File: src/rtl/reg_pkg.sv
// reg_pkg: shared definitions for the register file slice.
//   BYTE_W     - width of one byte lane
//   calc_aw    - address width for a given entry count, never below 1
//   merge_lane - one byte lane merged under its byte-enable bit; the entry
//                write path and the bypass path both build their words
//                lane by lane with it, so the two cannot disagree.
package reg_pkg;

  localparam int BYTE_W = 8;

  function automatic int calc_aw(input int depth);
    int aw;
    aw = $clog2(depth);
    return (aw < 1) ? 1 : aw;
  endfunction

  function automatic logic [BYTE_W-1:0] merge_lane(
    input logic [BYTE_W-1:0] old_byte,
    input logic [BYTE_W-1:0] new_byte,
    input logic              en
  );
    return en ? new_byte : old_byte;
  endfunction

endpackage

File: src/rtl/reg_file_entry.sv
// reg_file_entry: one WIDTH-bit storage word with byte-lane write enables
// and synchronous active-high reset (reset beats a simultaneous write).
// Ports:
//   clk   - clock, rising edge
//   rst   - synchronous reset, clears q
//   en    - write this entry at the next edge
//   wbe   - byte enables, bit i covers wdata[8i+7:8i]
//   wdata - write data
//   q     - stored value
module reg_file_entry
  import reg_pkg::*;
#(
  parameter int WIDTH = 8
) (
  input  logic                      clk,
  input  logic                      rst,
  input  logic                      en,
  input  logic [WIDTH/BYTE_W-1:0]   wbe,
  input  logic [WIDTH-1:0]          wdata,
  output logic [WIDTH-1:0]          q
);

  localparam int NB = WIDTH / BYTE_W;

  logic [WIDTH-1:0] merged;

  always_comb begin
    merged = q;
    for (int i = 0; i < NB; i++) begin
      merged[i*BYTE_W +: BYTE_W] = merge_lane(q[i*BYTE_W +: BYTE_W],
                                              wdata[i*BYTE_W +: BYTE_W],
                                              wbe[i]);
    end
  end

  always_ff @(posedge clk) begin
    if (rst) begin
      q <= '0;
    end else if (en) begin
      q <= merged;
    end
  end

endmodule

File: src/rtl/reg_file.sv
// reg_file: DEPTH x WIDTH register file, one write port, two combinational
// read ports, byte-granular write enables, optional hard-wired zero entry
// (ZERO_REG) and optional same-cycle write-to-read bypass (BYPASS).
// Ports:
//   clk, rst        - clock and synchronous active-high reset (clears all)
//   we, waddr,
//   wdata, wbe      - write port; wbe bit i covers wdata[8i+7:8i]
//   raddr0, rdata0  - read port 0, combinational
//   raddr1, rdata1  - read port 1, combinational
// Interface contract: there is no handshake. The block is always ready; a
// write is taken at every rising edge where we=1, and reads are valid in
// the same cycle their address is presented.
// Addresses >= DEPTH (only reachable when DEPTH is not a power of two)
// select no entry: writes are dropped and reads return 0.
module reg_file
  import reg_pkg::*;
#(
  parameter int WIDTH    = 8,
  parameter int DEPTH    = 8,
  parameter int ZERO_REG = 1,
  parameter int BYPASS   = 1,
  localparam int AW      = calc_aw(DEPTH),
  localparam int NB      = WIDTH / BYTE_W
) (
  input  logic             clk,
  input  logic             rst,
  input  logic             we,
  input  logic [AW-1:0]    waddr,
  input  logic [WIDTH-1:0] wdata,
  input  logic [NB-1:0]    wbe,
  input  logic [AW-1:0]    raddr0,
  output logic [WIDTH-1:0] rdata0,
  input  logic [AW-1:0]    raddr1,
  output logic [WIDTH-1:0] rdata1
);

  logic [WIDTH-1:0] store [DEPTH];
  logic [DEPTH-1:0] entry_en;

  // Write decode: entry 0 never enables when it is the zero register; an
  // out-of-range waddr matches no entry, so it is ignored naturally.
  for (genvar e = 0; e < DEPTH; e++) begin : g_entry
    assign entry_en[e] = we && (waddr == AW'(e)) && !((ZERO_REG != 0) && (e == 0));

    reg_file_entry #(
      .WIDTH (WIDTH)
    ) u_entry (
      .clk   (clk),
      .rst   (rst),
      .en    (entry_en[e]),
      .wbe   (wbe),
      .wdata (wdata),
      .q     (store[e])
    );
  end

  // Bypass candidate word: what entry waddr will hold after this edge.
  logic [WIDTH-1:0] wr_stored;
  logic             wr_in_range;
  logic [WIDTH-1:0] wr_merged;

  always_comb begin
    wr_stored   = '0;
    wr_in_range = 1'b0;
    for (int e = 0; e < DEPTH; e++) begin
      if (waddr == AW'(e)) begin
        wr_stored   = store[e];
        wr_in_range = 1'b1;
      end
    end
    wr_merged = wr_stored;
    for (int i = 0; i < NB; i++) begin
      wr_merged[i*BYTE_W +: BYTE_W] = merge_lane(wr_stored[i*BYTE_W +: BYTE_W],
                                                 wdata[i*BYTE_W +: BYTE_W],
                                                 wbe[i]);
    end
  end

  // Bypass is suppressed during reset so reads show stored contents only.
  logic bypass_live;
  assign bypass_live = (BYPASS != 0) && we && !rst && wr_in_range;

  logic [WIDTH-1:0] rd_stored0;
  logic [WIDTH-1:0] rd_stored1;

  always_comb begin
    rd_stored0 = '0;
    rd_stored1 = '0;
    for (int e = 0; e < DEPTH; e++) begin
      if (raddr0 == AW'(e)) rd_stored0 = store[e];
      if (raddr1 == AW'(e)) rd_stored1 = store[e];
    end
  end

  // Priority: zero register, then bypass, then stored value.
  always_comb begin
    rdata0 = rd_stored0;
    if (bypass_live && (raddr0 == waddr)) rdata0 = wr_merged;
    if ((ZERO_REG != 0) && (raddr0 == '0)) rdata0 = '0;
  end

  always_comb begin
    rdata1 = rd_stored1;
    if (bypass_live && (raddr1 == waddr)) rdata1 = wr_merged;
    if ((ZERO_REG != 0) && (raddr1 == '0)) rdata1 = '0;
  end

endmodule

File: config.mk
export PLATFORM = asap7
export DESIGN_NAME = reg_file
export DESIGN_NICKNAME = d
export VERILOG_FILES = /design/src/rtl/reg_pkg.sv /design/src/rtl/reg_file_entry.sv /design/src/rtl/reg_file.sv
export SDC_FILE = /design/constraint.sdc
export NUM_CORES = 1
export LEC_CHECK = 0
export ABC_AREA = 1
export BUFFER_PORTS_ARGS = -buffer_cell BUFx4_ASAP7_75t_R
export CAP_MARGIN = 20
export CORE_ASPECT_RATIO = 0.9
export CORE_MARGIN = 1.2
export CORE_UTILIZATION = 62
export CORNER = TC
export CTS_BUF_LIST = BUFx16f_ASAP7_75t_R
export DETAILED_ROUTE_END_ITERATION = 7
export HOLD_SLACK_MARGIN = 5.0
export PLACE_DENSITY_LB_ADDON = 0.3
export SLEW_MARGIN = 15
export SYNTH_ARGS = -nofsm -noshare
export SYNTH_HDL_FRONTEND = slang
export SYNTH_SLANG_ARGS = --single-unit
File: constraint.sdc
# times in ps, capacitances in fF
create_clock -name clk -period 256 [get_ports clk]
set_clock_uncertainty 20 [all_clocks]
set_input_delay 0 -clock clk [delete_from_list [all_inputs] [get_ports clk]]
set_output_delay 0 -clock clk [all_outputs]
set_load 10 [all_outputs]
==> results by stage <==
Route:
- The number of vias in the routed layout is 6295.
- The detailed router finished its first iteration with 127 violations.
- After detailed routing, the M4 layer carries 307 µm of wire.
- In the detailed route, the total length drawn on M3 is 988 µm.
- For this block, the routed nets add up to 2.02 mm of wire.
- The post-detailed-route wirelength per cell is 2.38 µm.
- The first detailed-routing pass took 4 iterations.
- The number of nets with antenna violations after detailed routing is 0.
- In the routed design, unresolved DRC markers number 0.
- The highest layer touched by signal routing is M6.
- Dividing the detail-routed via count by the number of cells gives 7.45.
- The wire length on M2 is 665 µm.

Power:
- The sum of internal, switching and leakage power is 742 µW.
- The switching share of total power is 31.7%.
- The leakage power of the design is 90.5 nW.
- The internal portion of total power is 507 µW.
- The total power divided by cell area is 7980 nW/µm².
- The clock network accounts for 35.9% of the total power.
- The sequential fraction of design power is 37.0%.
- The total net switching power is 235 µW.
- Across the VDD grid, the largest voltage drop is 4.62 mV.
- Combinational cells account for 27.1% of the total power.

Synth:
- Ranked by total cell area, the synthesized netlist is headed by DFFHQNx1 21%, NAND2x1 14%, NOR3x1 11%, NOR2x1 9.1%, OA211x2 7.1%.
- The predominant post-synthesis flop cell is DFFHQNx1.
- The fraction of synthesized cell area taken by the top area cell type is 20.7%.
- Counting instances in the post-synthesis netlist gives the leading cell types as 129 x NAND2x1, 82 x NOR2x1, 65 x INVx1.
- A synthesized cell averages 0.121 µm².
- The synthesized netlist occupies a cell area of 79.0 µm².
- The async set or reset register ratio after synthesis is 0%.
- Synthesis inferred 56 register bits.
- The cell with the most instances after synthesis is NAND2x1.
- The cell type with the highest aggregate area in the netlist is DFFHQNx1.
- After synthesis, the netlist uses 32 different library cells.
- The Yosys warning count is 1.
- The portion of the post-synthesis area used by sequential elements is 20.7%.
- The cell count after synthesis is 654.
- The number of nets handed over by synthesis was 675.

Finish:
- Registers take 16.3 µm².
- The largest registers in the layout are g_entry.u_entry.q: 56 flops.
- The register with the most flip-flops in the layout has 56 of them.
- 0 antenna diodes ended up in the layout.
- The fraction of layout cells with a size suffix above 1 is 35.7%.
- The register name with the most flops is g_entry.u_entry.q.
- The net total in the final layout is 787.
- The final cell area excluding filler cells is 92.9 µm².
- The number of fill cells is 551.
- In the final layout, the multi-input gates occupy 54.4 µm².
- Compared with the post-synthesis result, the final layout area differs by 17.7%.

Place:
- The wire-length estimate of the detail-placed layout is 1.62 mm.
- The total cell area at the placement stage is 86.8 µm².
- Prior to clock tree synthesis, the placed netlist has a worst setup slack of 4.22 ps.
- In this run the tool buffered the top-level ports with 36 buffer cells.
- At the end of routability-driven placement, the weighted congestion stood at 0.638.

Timing:
- The highest clock rate is 3740 MHz.
- The number of failing hold endpoints at the final stage is 0.
- Of the available clock period, the critical path in the final layout requires 105%.
- The worst path in the final design needs a cycle of 268 ps, including I/O delays and setup.
- Setup repair after global routing could not meet its margin everywhere.
- The actual transition at the worst max-transition pin is 116 ps.
- The final max-slew violation count was 0.
- Setup violations remaining at the end of the flow were counted as 16.
- After layout, the worst setup slack is -11.6 ps.
- The max-slew headroom at the worst pin is 63.8%.

Critical path:
- Data arrives at the worst endpoint at 248 ps.
- The worst setup path is captured at an output port.
- The biggest fanout along the worst timing path is 3.
- At the worst endpoint, the required time is 236 ps.
- The setup path with the least slack is of type flip-flop to output port.
- The worst setup path is launched from a flip-flop.

CTS:
- The clock tree from TritonCTS is built.
- The clock latency at the later pin of the worst-skew pair is 41 ps.
- CTS saw 56 sinks.
- The number of buffers added by the clock tree synthesis step is 5.
- In this run the deepest clock path goes through 2 buffers.
- CTS built an H-tree with a depth of 2.
- After clock tree synthesis, the clock-pin slew on the worst setup and hold paths is 14 ps.
- The cell sitting at the root of the clock tree is a BUFx16f.

Die:
- The floorplan step defined a die boundary enclosing 187 µm².
- Pin placement for this block handled 37 I/O pins.
- The number of standard-cell rows in the floorplan is 39.
- Measured along the y axis, the die boundary spans 13.1 µm.
- For this configuration, the core starts out at a cell density of 63.4%.
- The chip width is 14.3 µm.
- The area of the core region is 125 µm².

Worst hold path:
- The class of the worst hold path is input pin to flip-flop.

GRT:
- The first-pass GRT wire length is 3.10 mm.
- The total congestion overflow is 0.
- Global routing used 13.3% of the available tracks across all layers.
- The via count of the first global-routing pass is 5757.
- Entering global routing, the biggest net connects 38 pins.

Status:
- The checks that failed: setup timing.
- The run finished, with violations left.

Flow run:
- Max-cap violations in this run came to 0.
[area by class of cell]
| cell class | instances | area share [%] |
|---|---|---|
| Clock buffer | 6 | 2.07 |
| Clock inverter | 2 | 0.141 |
| Inverter | 78 | 4.25 |
| Multi-Input combinational cell | 483 | 58.5 |
| Sequential cell | 56 | 17.6 |
| Tap cell | 78 | 2.45 |
| Timing Repair Buffer | 142 | 15.0 |
[routing by layer]
layer	track usage [%]	vias to the layer above
M7	0	-
M1	-	2368
M6	0	0
M4	2.96	54
M3	28.4	553
M2	30.0	3318
M5	2.57	2
[worst max-delay path, cell delays in order (launching register included)]
cell and delay (ps):
DFFHQNx1 56, INVx2 17, NAND3x1 13, NAND2x1 18, NOR2x1 16, AOI21x1 25, NOR2x1 18, NOR2x1 15
BUFx6f 24
[power groups by stage]
| stage | clock, mW | combinational [mW] | sequential, mW |
|---|---|---|---|
| after global placement | 0 | 0.183 | 0.282 |
| final | 0.266 | 0.201 | 0.274 |
| after CTS | 0.266 | 0.199 | 0.275 |
| after detailed placement | 0 | 0.185 | 0.282 |
| after floorplan | 0 | 0.142 | 0.283 |
| after global routing | 0.272 | 0.207 | 0.274 |
[placed cells by master, fill, tap and decap left out]
cell / Yosys / final
BUFx2: 6 / 18
BUFx6f: 8 / 26
INVx1: 65 / 48
AOI21x1: 40 / 40
OR3x1: 1 / 1
INVx3: 0 / 1
NOR2x2: 8 / 8
INVx2: 11 / 29
AO21x1: 6 / 6
NOR3x2: 1 / 1
NOR3x1: 54 / 54
OR4x1: 1 / 1
OAI22x1: 1 / 1
INVx6: 1 / 1
NAND2x2: 7 / 7
NAND2x1: 129 / 129
XOR2x2: 5 / 5
OA21x2: 8 / 8
BUFx3: 16 / 78
BUFx4: 0 / 20
OA211x2: 48 / 48
NAND3x1: 30 / 30
BUFx16f: 0 / 6
OAI21x1: 27 / 27
INVx5: 1 / 1
DFFHQNx1: 56 / 56
AND4x1: 4 / 4
XNOR2x2: 1 / 1
AND2x2: 16 / 16
AND3x1: 4 / 4
AOI211x1: 10 / 10
NOR2x1: 82 / 82
[kinds of logic after synthesis]
group                     share of synthesized area (%)
AOI/OAI and AO/OA                                  21.1
and+or+nand+nor                                    46.6
xor gates and xnor gates                           1.22
DFF                                                20.7
buffers and inverters                              10.5
[final timing paths]
kind | start | endpoint | slack [ps] | cells after the start
worst max-delay path | g_entry[2].u_entry.q[3]$_SDFFE_PP0P_ | rdata0[3] | -12 | 8
worst min-delay path | wdata[6] | g_entry[1].u_entry.q[6]$_SDFFE_PP0P_ | 10 | 4
worst max register to register | g_entry[1].u_entry.q[2]$_SDFFE_PP0P_ | g_entry[1].u_entry.q[2]$_SDFFE_PP0P_ | 93 | 4
worst min register to register | g_entry[1].u_entry.q[7]$_SDFFE_PP0P_ | g_entry[1].u_entry.q[7]$_SDFFE_PP0P_ | 54 | 1
[through the flow]
stage	hold slack [ps]	setup TNS (ps)	instances	util (%)
detailed placement	19.4	0	798	69.7
global route	10.4	-206	845	74.6
finish	10.1	-101	845	74.6
CTS	9.44	-55.9	843	74.5
global placement	19.2	0	798	69.7
floorplan	-10.8	0	654	-
[what timing repair did]
action	in CTS	in global routing
hold endpoints to repair	16	0
gates resized for setup	45	4
endpoints found under the setup margin	16	16
pin swaps	19	7
hold buffers	18	0
setup buffers	19	2
(Power assumes the default switching activity.)
